## src/rtl/cmd_pkg.sv

```systemverilog
// Shared types and constants for the UART command bridge.
package cmd_pkg;

    typedef enum logic [2:0] {
        IDLE,
        WR_DATA,
        WR_STROBE,
        RD_LATCH,
        TX_SEND,
        TX_GAP,
        TX_WAIT
    } state_t;

    localparam logic OP_READ  = 1'b0;
    localparam logic OP_WRITE = 1'b1;

    localparam logic [7:0] ACK_BYTE_DEFAULT = 8'h06;

endpackage

```

## src/rtl/uart_cmd_bridge_if.sv

```systemverilog
// UART byte handshakes plus register-bus signals of the command bridge.
interface uart_cmd_bridge_if;

    logic [7:0]  rx_data;
    logic        rx_valid;
    logic        rx_ack;
    logic [7:0]  tx_data;
    logic        tx_send;
    logic        tx_busy;
    logic        we;
    logic [6:0]  addr;
    logic [31:0] wdat;
    logic [31:0] rdat;
    logic        timeout;

    // Bridge side
    modport master (
        input  rx_data, rx_valid, tx_busy, rdat,
        output rx_ack, tx_data, tx_send, we, addr, wdat, timeout
    );

    // UART / register-file side
    modport slave (
        output rx_data, rx_valid, tx_busy, rdat,
        input  rx_ack, tx_data, tx_send, we, addr, wdat, timeout
    );

endinterface

```

## src/rtl/uart_cmd_bridge.sv

```systemverilog
// Byte-protocol to register-bus bridge: {op,addr} command byte, 4-byte
// MSB-first write payload or 4-byte MSB-first read reply, ACK after writes,
// inter-byte timeout on partial writes.
module uart_cmd_bridge
    import cmd_pkg::*;
#(
    parameter logic [7:0]  ACK_BYTE       = ACK_BYTE_DEFAULT,
    parameter logic [23:0] TIMEOUT_CYCLES = 24'd1200000
) (
    input  logic              clk12,
    input  logic              rst,
    uart_cmd_bridge_if.master bus
);

    state_t      state;
    logic [31:0] shift;
    logic [1:0]  count;
    logic [23:0] tmo_cnt;
    logic        capture;

    // A byte is taken only while waiting for a command or write payload;
    // otherwise it stays pending in uart_rx.
    assign capture    = bus.rx_valid && !rst && (state == IDLE || state == WR_DATA);
    assign bus.rx_ack = capture;

    // Command framing, write strobe, timeout and TX pacing.
    always_ff @(posedge clk12) begin
        if (rst) begin
            state       <= IDLE;
            shift       <= '0;
            count       <= '0;
            tmo_cnt     <= '0;
            bus.tx_data <= '0;
            bus.tx_send <= 1'b0;
            bus.we      <= 1'b0;
            bus.addr    <= '0;
            bus.wdat    <= '0;
            bus.timeout <= 1'b0;
        end else begin
            bus.we      <= 1'b0;
            bus.tx_send <= 1'b0;
            bus.timeout <= 1'b0;
            case (state)
                IDLE: begin
                    if (capture) begin
                        bus.addr <= bus.rx_data[6:0];
                        count    <= '0;
                        tmo_cnt  <= '0;
                        state    <= (bus.rx_data[7] == OP_WRITE) ? WR_DATA : RD_LATCH;
                    end
                end
                WR_DATA: begin
                    // A byte arriving on the expiry cycle wins over the timeout.
                    if (capture) begin
                        bus.wdat <= {bus.wdat[23:0], bus.rx_data};
                        tmo_cnt  <= '0;
                        count    <= count + 2'd1;
                        if (count == 2'd3) begin
                            bus.we <= 1'b1;
                            state  <= WR_STROBE;
                        end
                    end else if (tmo_cnt == TIMEOUT_CYCLES - 24'd1) begin
                        tmo_cnt     <= '0;
                        bus.timeout <= 1'b1;
                        state       <= IDLE;
                    end else begin
                        tmo_cnt <= tmo_cnt + 24'd1;
                    end
                end
                WR_STROBE: begin
                    shift <= {ACK_BYTE, 24'h0};
                    count <= 2'd0;
                    state <= TX_SEND;
                end
                RD_LATCH: begin
                    shift <= bus.rdat;
                    count <= 2'd3;
                    state <= TX_SEND;
                end
                TX_SEND: begin
                    if (!bus.tx_busy) begin
                        bus.tx_data <= shift[31:24];
                        bus.tx_send <= 1'b1;
                        state       <= TX_GAP;
                    end
                end
                TX_GAP: begin
                    // uart_tx has not raised busy yet; skip one sample.
                    state <= TX_WAIT;
                end
                TX_WAIT: begin
                    if (!bus.tx_busy) begin
                        if (count == 2'd0) begin
                            state <= IDLE;
                        end else begin
                            shift <= {shift[23:0], 8'h00};
                            count <= count - 2'd1;
                            state <= TX_SEND;
                        end
                    end
                end
                default: state <= IDLE;
            endcase
        end
    end

endmodule

```

## src/flat_wrapper.sv

```systemverilog
// flat-port wrapper written by rule: the top's interface ports become plain ports
module uart_cmd_bridge_flat import cmd_pkg::*;
#(
    parameter logic [7:0]  ACK_BYTE       = ACK_BYTE_DEFAULT,
    parameter logic [23:0] TIMEOUT_CYCLES = 24'd1200000
)
  (clk12, rst, bus_rx_data, bus_rx_valid, bus_tx_busy, bus_rdat, bus_rx_ack, bus_tx_data, bus_tx_send, bus_we, bus_addr, bus_wdat, bus_timeout);
  uart_cmd_bridge_if bus_i ();
  input  logic clk12;
  input  logic rst;
  input wire logic [$bits(bus_i.rx_data)-1:0] bus_rx_data;
  input wire logic [$bits(bus_i.rx_valid)-1:0] bus_rx_valid;
  input wire logic [$bits(bus_i.tx_busy)-1:0] bus_tx_busy;
  input wire logic [$bits(bus_i.rdat)-1:0] bus_rdat;
  output wire logic [$bits(bus_i.rx_ack)-1:0] bus_rx_ack;
  output wire logic [$bits(bus_i.tx_data)-1:0] bus_tx_data;
  output wire logic [$bits(bus_i.tx_send)-1:0] bus_tx_send;
  output wire logic [$bits(bus_i.we)-1:0] bus_we;
  output wire logic [$bits(bus_i.addr)-1:0] bus_addr;
  output wire logic [$bits(bus_i.wdat)-1:0] bus_wdat;
  output wire logic [$bits(bus_i.timeout)-1:0] bus_timeout;
  assign bus_i.rx_data = bus_rx_data;
  assign bus_i.rx_valid = bus_rx_valid;
  assign bus_i.tx_busy = bus_tx_busy;
  assign bus_i.rdat = bus_rdat;
  assign bus_rx_ack = bus_i.rx_ack;
  assign bus_tx_data = bus_i.tx_data;
  assign bus_tx_send = bus_i.tx_send;
  assign bus_we = bus_i.we;
  assign bus_addr = bus_i.addr;
  assign bus_wdat = bus_i.wdat;
  assign bus_timeout = bus_i.timeout;
  uart_cmd_bridge #(.ACK_BYTE(ACK_BYTE), .TIMEOUT_CYCLES(TIMEOUT_CYCLES)) u_core (.clk12(clk12), .rst(rst), .bus(bus_i));
endmodule
```

## config.mk

```make
export PLATFORM = ihp-sg13g2
export DESIGN_NAME = uart_cmd_bridge_flat
export DESIGN_NICKNAME = d
export VERILOG_FILES = /design/src/rtl/cmd_pkg.sv /design/src/rtl/uart_cmd_bridge_if.sv /design/src/rtl/uart_cmd_bridge.sv /design/src/flat_wrapper.sv
export SDC_FILE = /design/constraint.sdc
export NUM_CORES = 1
export LEC_CHECK = 0
export ABC_AREA = 1
export BUFFER_PORTS_ARGS = -buffer_cell sg13g2_buf_2
export CAP_MARGIN = 20
export CORE_MARGIN = 22
export CORE_UTILIZATION = 45
export DETAILED_ROUTE_END_ITERATION = 8
export PLACE_DENSITY = 0.72
export SLEW_MARGIN = 10
export SYNTH_ARGS = -nofsm -noshare
export SYNTH_HDL_FRONTEND = slang
export SYNTH_SLANG_ARGS = --single-unit
```

## constraint.sdc

```tcl
create_clock -name clk12 -period 1.8 [get_ports clk12]
set_input_delay 0.18 -clock clk12 [delete_from_list [all_inputs] [get_ports clk12]]
set_output_delay 0.18 -clock clk12 [all_outputs]
set_load 0.02 [all_outputs]
```

==> results of run 1 <==
-- power groups by stage --
stage | Combinational (µW) | Sequential (µW) | Clock, µW
2_1_floorplan | 661 | 4160 | 0
3_3_place_gp | 1080 | 4130 | 0
3_5_place_dp | 1110 | 4140 | 0
4_1_cts | 1110 | 4110 | 2070
5_1_grt | 1250 | 4140 | 2150
6_report | 1110 | 4110 | 2030
-- layer usage --
metal	global-route usage, %	vias up	wire length (µm)
Metal1	-	2415	-
Metal2	18.7	2083	10100
Metal3	10.6	103	7740
Metal4	0	0	561
Metal5	0	-	0
-- final timing paths --
check / start / endpoint / slack (ps) / cells past startpoint
worst min-delay path: rst / u_core.tmo_cnt[19]$_SDFFE_PP0P_ / 30 / 2
worst min register to register: u_core.bus.addr[6]$_SDFFE_PP0P_ / u_core.bus.addr[6]$_SDFFE_PP0P_ / 280 / 2
worst max register to register: u_core.tmo_cnt[0]$_SDFFE_PP0P_ / u_core.tmo_cnt[19]$_SDFFE_PP0P_ / 160 / 10
worst max-delay path: u_core.tmo_cnt[0]$_SDFFE_PP0P_ / u_core.tmo_cnt[19]$_SDFFE_PP0P_ / 160 / 10
-- metrics by stage --
step           hold slack [ps]  total power (µW)  std cells
2_1_floorplan              270              4820        679
3_3_place_gp               277              5200        791
3_5_place_dp               280              5250        791
4_1_cts                   14.1              7290        809
5_1_grt                   16.6              7540        813
6_report                  31.6              7250        813
-- worst max-delay path: stages (launching register included) --
cell and delay, ps:
dfrbpq_1 200, nand2_2 90, nor3_2 140, nand4_1 120, buf_2 110, nor3_2 130, nand3_1 190, nor3_2 220
nand3_1 190, nand3_1 80, a21oi_1 60
-- state kept, by name, indices dropped and copies added (netlist names) --
register and cells:
u_core.bus.wdat 32, u_core.shift 32, u_core.tmo_cnt 24, u_core.bus.tx_data 8
u_core.bus.addr 7, u_core.state 3, u_core.count 2, u_core.bus.timeout 1
u_core.bus.tx_send 1, u_core.bus.we 1
-- placed cells by master, fill, tap and decap left out, drive strengths merged --
master,Yosys,layout
a21oi,89,89
a221oi,5,5
a22oi,36,36
and3,1,1
buf,34,167
dfrbpq,111,111
inv,74,75
nand2,38,38
nand2b,5,5
nand3,12,12
nand4,3,3
nor2,45,45
nor2b,7,7
nor3,16,16
nor4,3,3
o21ai,88,88
or2,1,1
tiehi,1,111
-- cells by family after synthesis --
| family | Yosys count |
|---|---|
| flops | 111 |
| other cells | 1 |
| compound gates | 218 |
| simple gates | 131 |
| buf+inv | 108 |
-- final cells by class --
type / instances / area share [%]
timing repair buffer: 150 / 10.8
clock inverter: 1 / 0.0458
clock buffer: 17 / 6.31
sequential: 111 / 45.8
multi-input combinational: 349 / 26.9
tie: 111 / 6.78
inverter: 74 / 3.42
==> results.md, run 1 <==
- Status: complete, but fails checks
- Failing checks: fanout limit
- Post-Place Setup Slack: 182 ps
- WL/cell: 22.6 µm
- Drc violations: 0
- Clock Sinks: 111
- Gates resized, CTS repair: 0
- Share of power burned in registers: 56.7%
- Number of global-route vias before repair: 4,643
- Worst Hold Class: in -> reg
- CTS H-tree depth: 4
- Main combinational cell family by area after synthesis: compound AO/OA/AOI/OAI gates
- Die Y-Extent: 188 µm
- Syn. warnings: 1
- Final period util: 91.3%
- Worst slew pin tran: 311 ps
- Worst Path Required: 1980 ps
- Synth top cells by count: 111 x dfrbpq_1, 89 x a21oi_1, 88 x o21ai_1
- GRT Total Usage: 7.07%
- Final TNS setup: 0 ps
- Root buf cell: buf_8
- Top FF cell, synth: dfrbpq_1
- Hpwl dp: 14.7 mm
- FF/Latch Area: 5440 µm²
- Initial antenna violation count: 0
- P per Cell Area: 610 nW/µm²
- Clock slew at reported path FFs: 30 ps
- Max FO, Critical Path: 5
- Yosys cell types: 24
- Critical path arrival: 1820 ps
- Critical path class: reg -> reg
- Synth area leaders: dfrbpq_1 58%, a21oi_1 8.7%, o21ai_1 8.6%, inv_1 4.2%, a22oi_1 4.2%
- Synth Instances: 569
- Antenna cells: 0
- Area leader, netlist: dfrbpq_1
- Maximum clock rate: 0.609 GHz
- Setup violation total in the final timing report: 0
- Xor/xnor share of the synthesized area: 0%
- Max-slew violations: 0
- CP Launch Type: register
- Core area: 20,100 µm²
- Clock Skew: 4.79 ps
- DP Area: 11,100 µm²
- Slew margin rel.: 87.6%
- Drt initial violations: 273
- Switching Share: 22.0%
- Logic gate share of total power: 15.4%
- Synth Cell Area: 9300 µm²
- DIE WIDTH: 188 µm
- Post-synthesis mux area share: 0%
- Clock Tree Buf Depth: 2
- Vias per cell: 5.66
- Worst-Skew Late Latency: 290 ps
- Post-layout net count: 858
- Clock power share: 28.0%
- Die ar.: 35,200 µm²
- Final core utilization: 59.2%
- Post-synthesis simple-gate area fraction: 12.1%
- Complex-gate fraction of the synthesized area: 22.3%
- ANT nets after route: 0
- Final worst path period need: 1640 ps
- Synth Area per Inst: 16.3 µm²
- Layout cell share with drive strength beyond 1: 16.1%
- Final Hold Vio Count: 0
- Post-route design area: 11,900 µm²
- Leakage: 0.580 µW
- Global route overflow: 0
- P&R area growth vs syn: 27.8%
- Crit path capture type: register
- Routed vias: 4,601
- Hold_buf cts: 0
- Fin worst setup slack: 157 ps
- Initial Utilization: 46.3%
- Tap Count: 0
- First-pass GRT wire length: 29.1 mm
- Post-CTS repair timing setup buffer count: 0
- Post-synthesis sequential area ratio: 58.5%
- Internal power: 5650 µW
- CTS tree: built
- Final wirelength: 18.4 mm
- Ports: 95
- Row cnt: 37
- Port bufs: 94
- RSZ-0062 raised after global routing: false
- Top cell type's share of synthesized area: 58.5%
- Multi-input gate area: 3190 µm²
- #FFs+latches synth: 111
- Filler cell count: 1,056
- Largest net degree at the start of global routing: 17
- Sw Pwr: 1600 µW
- Max-cap viol count: 0
- Max-fanout violation count: 1
- Most numerous cell in the Yosys netlist: dfrbpq_1
- Drt first pass iters: 4
- Placer Congestion: 0.542
- TritonCTS Buffers: 17
- VDD IR max: 0.00674 V
No activity file was read; power rests on OpenSTA's default activity.
==> run 2: changes to the inputs <==
ABC_AREA = not set   (was 1)
PLACE_DENSITY = 0.71   (was 0.72)
==> results.md, run 2 <==
- Ports: 95 (unchanged)
- Final TNS setup: 0 ps (unchanged)
- Final wirelength: 19.9 mm (was 18.4 mm)
- Fin worst setup slack: 245 ps (was 157 ps)
- Final Hold Vio Count: 0 (unchanged)
- Metal2 WL: 11.6 mm (was 10.1 mm)
- Yosys cell types: 32 (was 24)
- Tap Count: 0 (unchanged)
- Setup violation total in the final timing report: 0 (unchanged)
- Final period util: 86.4% (was 91.3%)
- P per Cell Area: 564 nW/µm² (was 610 nW/µm²)
- Status: complete, but fails checks (unchanged)
- Max FO, Critical Path: 8 (was 5)
- P&R area growth vs syn: 24.8% (was 27.8%)
- WL Metal3: 7.88 mm (was 7.74 mm)
- Syn. warnings: 1 (unchanged)
- Worst Path Required: 1970 ps (was 1980 ps)
- Max-cap viol count: 0 (unchanged)
- VDD IR max: 0.0250 V (was 0.00674 V)
- Max-fanout violation count: 1 (unchanged)
- Most frequent cells in the layout: 111 x dfrbpq_1, 111 x tiehi, 108 x nand2_1 (was 111 x dfrbpq_1, 111 x tiehi, 97 x buf_2)
- Global route overflow: 0 (unchanged)
- TritonCTS Buffers: 17 (unchanged)
- Largest net degree at the start of global routing: 17 (unchanged)
- CTS H-tree depth: 4 (unchanged)
- Top cell type's share of synthesized area: 55.0% (was 58.5%)
- Pwr Total: 6960 µW (was 7250 µW)
- Area leader, netlist: dfrbpq_1 (unchanged)
- Drt first pass iters: 4 (unchanged)
- Synth top cells by count: 111 x dfrbpq_1, 108 x nand2_1, 68 x a21oi_1 (was 111 x dfrbpq_1, 89 x a21oi_1, 88 x o21ai_1)
- Placer Congestion: 0.544 (was 0.542)
- Maximum clock rate: 0.643 GHz (was 0.609 GHz)
- RSZ-0062 raised after global routing: false (unchanged)
- Failing checks: fanout limit (unchanged)
- Most numerous cell in the Yosys netlist: dfrbpq_1 (unchanged)
- Synth Instances: 601 (was 569)
- Synth Cell Area: 9880 µm² (was 9300 µm²)
- Port bufs: 94 (unchanged)
- Worst-Skew Late Latency: 300 ps (was 290 ps)
- Post-layout net count: 880 (was 858)
- Clock Skew: 10.1 ps (was 4.79 ps)
- Root buf cell: buf_8 (unchanged)
- Crit path capture type: register (unchanged)
- Synth area leaders: dfrbpq_1 55%, nand2_1 7.9%, a21oi_1 6.2%, nor2_1 4.1%, a221oi_1 3.5% (was dfrbpq_1 58%, a21oi_1 8.7%, o21ai_1 8.6%, inv_1 4.2%, a22oi_1 4.2%)
- Clock Tree Buf Depth: 2 (unchanged)
- Clock Sinks: 111 (unchanged)
- Core area: 21,800 µm² (was 20,100 µm²)
- Post-synthesis sequential area ratio: 55.0% (was 58.5%)
- Initial Utilization: 45.3% (was 46.3%)
- GRT Total Usage: 7.36% (was 7.07%)
- #FFs+latches synth: 111 (unchanged)
- DIE WIDTH: 192 µm (was 188 µm)
- Leakage: 0.646 µW (was 0.580 µW)
- Hpwl dp: 16.0 mm (was 14.7 mm)
- Routed wl Metal4: 386 µm (was 561 µm)
- First-pass GRT wire length: 31.5 mm (was 29.1 mm)
- Routed vias: 4,776 (was 4,601)
- Clock slew at reported path FFs: 30 ps (about the same)
- WL/cell: 23.8 µm (was 22.6 µm)
- Critical path arrival: 1720 ps (was 1820 ps)
- Hold_buf cts: 0 (unchanged)
- Die Y-Extent: 192 µm (was 188 µm)
- Filler cell count: 1,221 (was 1,056)
- Final worst path period need: 1550 ps (was 1640 ps)
- Fin Hold WS: 54.7 ps (was 31.6 ps)
- ANT nets after route: 0 (unchanged)
- CTS tree: built (unchanged)
- Slew margin rel.: 82.8% (was 87.6%)
- Top FF cell, synth: dfrbpq_1 (unchanged)
- Post-Place Setup Slack: 294 ps (was 182 ps)
- CP Launch Type: register (unchanged)
- Synth Area per Inst: 16.4 µm² (was 16.3 µm²)
- Gates resized, CTS repair: 0 (unchanged)
- Drc violations: 0 (unchanged)
- Antenna cells: 0 (unchanged)
- Drt initial violations: 277 (was 273)
- Layout cell share with drive strength beyond 1: 14.5% (was 16.1%)
- Vias per cell: 5.72 (was 5.66)
- Worst slew pin tran: 432 ps (was 311 ps)
- Post-CTS repair timing setup buffer count: 0 (unchanged)
- Critical path class: reg -> reg (unchanged)
- Worst Hold Class: in -> reg (unchanged)
- Biggest registers after layout: u_core.bus.wdat x32, u_core.shift x32, u_core.tmo_cnt x24 (unchanged)
- Max-slew violations: 0 (unchanged)
- Row cnt: 39 (was 37)
- Number of global-route vias before repair: 4,843 (was 4,643)
- Die ar.: 36,900 µm² (was 35,200 µm²)
- Initial antenna violation count: 0 (unchanged)
-- run 2: changes by cell type in the layout (fill, tap and decap cells not counted), moves of 8 or more --
| cell | delta |
|---|---|
| nand2_1 | +74 |
| nor2_1 | +14 |
| a22oi_1 | -19 |
| a221oi_1 | +19 |
| inv_1 | -58 |
| a21oi_1 | -21 |
| nand2b_1 | +14 |
| nand4_1 | +8 |
| o21ai_1 | -66 |
| nor3_1 | +24 |
-- run 2: path summary, 6_finish.rpt --
check / start / to / slack [ps] / cells after the start
setup / recovery: u_core.tmo_cnt[0]$_SDFFE_PP0P_ / u_core.tmo_cnt[16]$_SDFFE_PP0P_ / 250 / 6
hold / removal: rst / u_core.tmo_cnt[19]$_SDFFE_PP0P_ / 50 / 2
setup reg to reg: u_core.tmo_cnt[0]$_SDFFE_PP0P_ / u_core.tmo_cnt[16]$_SDFFE_PP0P_ / 250 / 6
hold reg to reg: u_core.shift[31]$_SDFFE_PP0P_ / u_core.bus.tx_data[7]$_SDFFE_PP0P_ / 290 / 2
-- run 2: worst max-delay path, cell delays in order (launching register included) --
cell and delay [ps]:
dfrbpq_1 250, nand4_1 260, nor4_2 390, buf_1 200, and2_1 140, nand3b_1 100, a21oi_1 90
-- run 2: routing by layer --
layer | vias to the layer above | global-route usage [%] | share of wire [%]
Metal5 | - | 0 | 0
Metal4 | 0 | 0.159 | 1.9
Metal3 | 88 | 10.4 | 40
Metal2 | 2150 | 20.1 | 58
Metal1 | 2538 | - | -
-- run 2: logic make-up after synthesis --
family / after synthesis / share of synthesized area (%)
AOI/OAI and AO/OA: 134 / 14.0
xor gates and xnor gates: 6 / 0.882
buffers and inverters: 63 / 5.09
DFF: 111 / 55.0
muxes: 3 / 0.551
other: 1 / 0.0735
and+or+nand+nor: 283 / 24.3
-- run 2: per-stage QoR --
| step | cell area [µm²] | cells | utilization (%) |
|---|---|---|---|
| 5_1_grt | 12300 | 835 | 56.6 |
| 6_report | 12300 | 835 | 56.6 |
| 4_1_cts | 12300 | 835 | 56.6 |
| 3_3_place_gp | 11600 | 817 | 53.1 |
| 3_5_place_dp | 11600 | 817 | 53.1 |
| 2_1_floorplan | 10700 | 711 | - |
-- run 2: area by class of cell --
cell class / instances / area (µm²) / area share (%)
Clock buffer: 17 / 749 / 6.08
Timing Repair Buffer: 155 / 1330 / 10.8
Sequential cell: 111 / 5440 / 44.1
Multi-Input combinational cell: 426 / 3930 / 31.9
Clock inverter: 1 / 5.44 / 0.0441
Tie cell: 111 / 806 / 6.53
Inverter: 14 / 76.2 / 0.618
-- run 2: power breakdown --
group | switching, µW | internal, µW
logic | 707 | 389
registers | 120 | 3740
clock network | 672 | 1330
==> run 3: changes to the inputs <==
GPL_ROUTABILITY_DRIVEN = 0   (was not set)
RECOVER_POWER = 50   (was not set)
==> results.md, run 3 (synthesis results as in run 2) <==
- Status: complete, but fails checks (unchanged)
- Failing checks: fanout limit (unchanged)
- TritonCTS Buffers: 17 (unchanged)
- Drt initial violations: 274 (was 277)
- Worst R2R Setup Slack: 240 ps (was 250 ps)
- Worst Path Required: 1960 ps (was 1970 ps)
- Fin worst setup slack: 237 ps (was 245 ps)
- Routed wl Metal4: 397 µm (was 386 µm)
- Clock Sinks: 111 (unchanged)
- First-pass GRT wire length: 31.5 mm (unchanged)
- Core area: 21,800 µm² (unchanged)
- Max-fanout violation count: 1 (unchanged)
- Clock Tree Buf Depth: 2 (unchanged)
- Antenna cells: 0 (unchanged)
- Setup violation total in the final timing report: 0 (unchanged)
- Port bufs: 94 (unchanged)
- Vias per cell: 5.67 (was 5.72)
- Max-slew violations: 0 (unchanged)
- CTS tree: built (unchanged)
- Ports: 95 (unchanged)
- RSZ-0062 raised after global routing: false (unchanged)
- Worst-Skew Late Latency: 300 ps (about the same)
- Die ar.: 36,900 µm² (unchanged)
- Routed vias: 4,731 (was 4,776)
- Post-Place Setup Slack: 294 ps (unchanged)
- Critical path class: reg -> reg (unchanged)
- Post-layout net count: 880 (unchanged)
- Most frequent cells in the layout: 111 x dfrbpq_1, 111 x tiehi, 108 x nand2_1 (unchanged)
- Crit path cell chain: nand4_1, nor4_2, buf_1, and2_1, nand3b_1, a21oi_1 (unchanged)
- Drc violations: 0 (unchanged)
- P per Cell Area: 568 nW/µm² (was 564 nW/µm²)
- Final wirelength: 19.8 mm (was 19.9 mm)
- Die Y-Extent: 192 µm (unchanged)
- Crit path capture type: register (unchanged)
- CTS H-tree depth: 4 (unchanged)
- Number of global-route vias before repair: 4,843 (unchanged)
- Largest net degree at the start of global routing: 17 (unchanged)
- Worst Hold Class: in -> reg (unchanged)
- Biggest registers after layout: u_core.bus.wdat x32, u_core.shift x32, u_core.tmo_cnt x24 (unchanged)
- Final period util: 86.8% (was 86.4%)
- ANT nets after route: 0 (unchanged)
- Leakage: 0.645 µW (was 0.646 µW)
- Post-CTS repair timing setup buffer count: 0 (unchanged)
- Slew margin rel.: 80.9% (was 82.8%)
- GRT Total Usage: 7.36% (unchanged)
- Row cnt: 39 (unchanged)
- WL Metal3: 7.86 mm (was 7.88 mm)
- Gates resized, CTS repair: 0 (unchanged)
- Hold_buf cts: 0 (unchanged)
- Drt first pass iters: 4 (unchanged)
- Tap Count: 0 (unchanged)
- Root buf cell: buf_8 (unchanged)
- Clock Skew: 10.3 ps (was 10.1 ps)
- Clock slew at reported path FFs: 30 ps (about the same)
- Max incr delay on CP: 390 ps (about the same)
- Initial Utilization: 45.3% (unchanged)
- DIE WIDTH: 192 µm (unchanged)
- Crit-path slowest cell: nor4_2 (unchanged)
- Global route overflow: 0 (unchanged)
- VDD IR max: 0.0250 V (about the same)
- Final TNS setup: 0 ps (unchanged)
- Worst slew pin tran: 479 ps (was 432 ps)
- Maximum clock rate: 0.640 GHz (was 0.643 GHz)
- Max-cap viol count: 0 (unchanged)
- Max FO, Critical Path: 8 (unchanged)
- Final worst path period need: 1560 ps (was 1550 ps)
- Initial antenna violation count: 0 (unchanged)
- WL/cell: 23.7 µm (was 23.8 µm)
- Final Hold Vio Count: 0 (unchanged)
- Hpwl dp: 16.0 mm (unchanged)
- Metal2 WL: 11.6 mm (about the same)
- Layout cell share with drive strength beyond 1: 8.26% (was 14.5%)
- Fin Hold WS: 54.4 ps (was 54.7 ps)
- CP Launch Type: register (unchanged)
- Critical path arrival: 1730 ps (was 1720 ps)
- P&R area growth vs syn: 23.8% (was 24.8%)
==> run 3: area by class of cell <==
type / count / area [µm²]
clock buffer: 17 / 749
clock inverter: 1 / 5.44
fill: 1245 / 9560
inverter: 14 / 76.2
multi-input combinational: 426 / 3920
sequential: 111 / 5440
tie: 111 / 806
timing repair buffer: 155 / 1230
==> run 3: final timing paths <==
path,start,to,depth (start not counted)
worst min-delay path,rst,u_core.tmo_cnt[19]$_SDFFE_PP0P_,2
worst max-delay path,u_core.tmo_cnt[0]$_SDFFE_PP0P_,u_core.tmo_cnt[16]$_SDFFE_PP0P_,6
worst min register to register,u_core.shift[31]$_SDFFE_PP0P_,u_core.bus.tx_data[7]$_SDFFE_PP0P_,2
worst max register to register,u_core.tmo_cnt[0]$_SDFFE_PP0P_,u_core.tmo_cnt[16]$_SDFFE_PP0P_,6
==> run 3: report_power, final <==
part	total [µW]	switching, µW	internal, µW
clock network	2010	674	1330
logic	1090	707	380
registers	3860	120	3740
total	6950	1500	5450
==> run 3: stage by stage <==
step	instance area (µm²)	std cells	utilization, %	total power (µW)
after floorplan	10700	711	-	4630
after global placement	11600	817	53.1	4910
after detailed placement	11600	817	53.1	4970
after CTS	12300	835	56.6	7000
after global routing	12200	835	56.1	7210
final	12200	835	56.1	6950
==> run 3: critical path: cells and delay by family, from the launching register on <==
family	cells	cell delay, ps
and+or+nand+nor	4	890
DFF	1	250
buffers and inverters	1	200
AOI/OAI and AO/OA	1	100
==> run 3: routing by layer <==
layer	vias up	part of all wire [%]	track usage [%]
Metal1	2536	-	-
Metal2	2118	58	20.1
Metal3	77	40	10.4
Metal4	0	2.0	0.159
Metal5	-	0	0
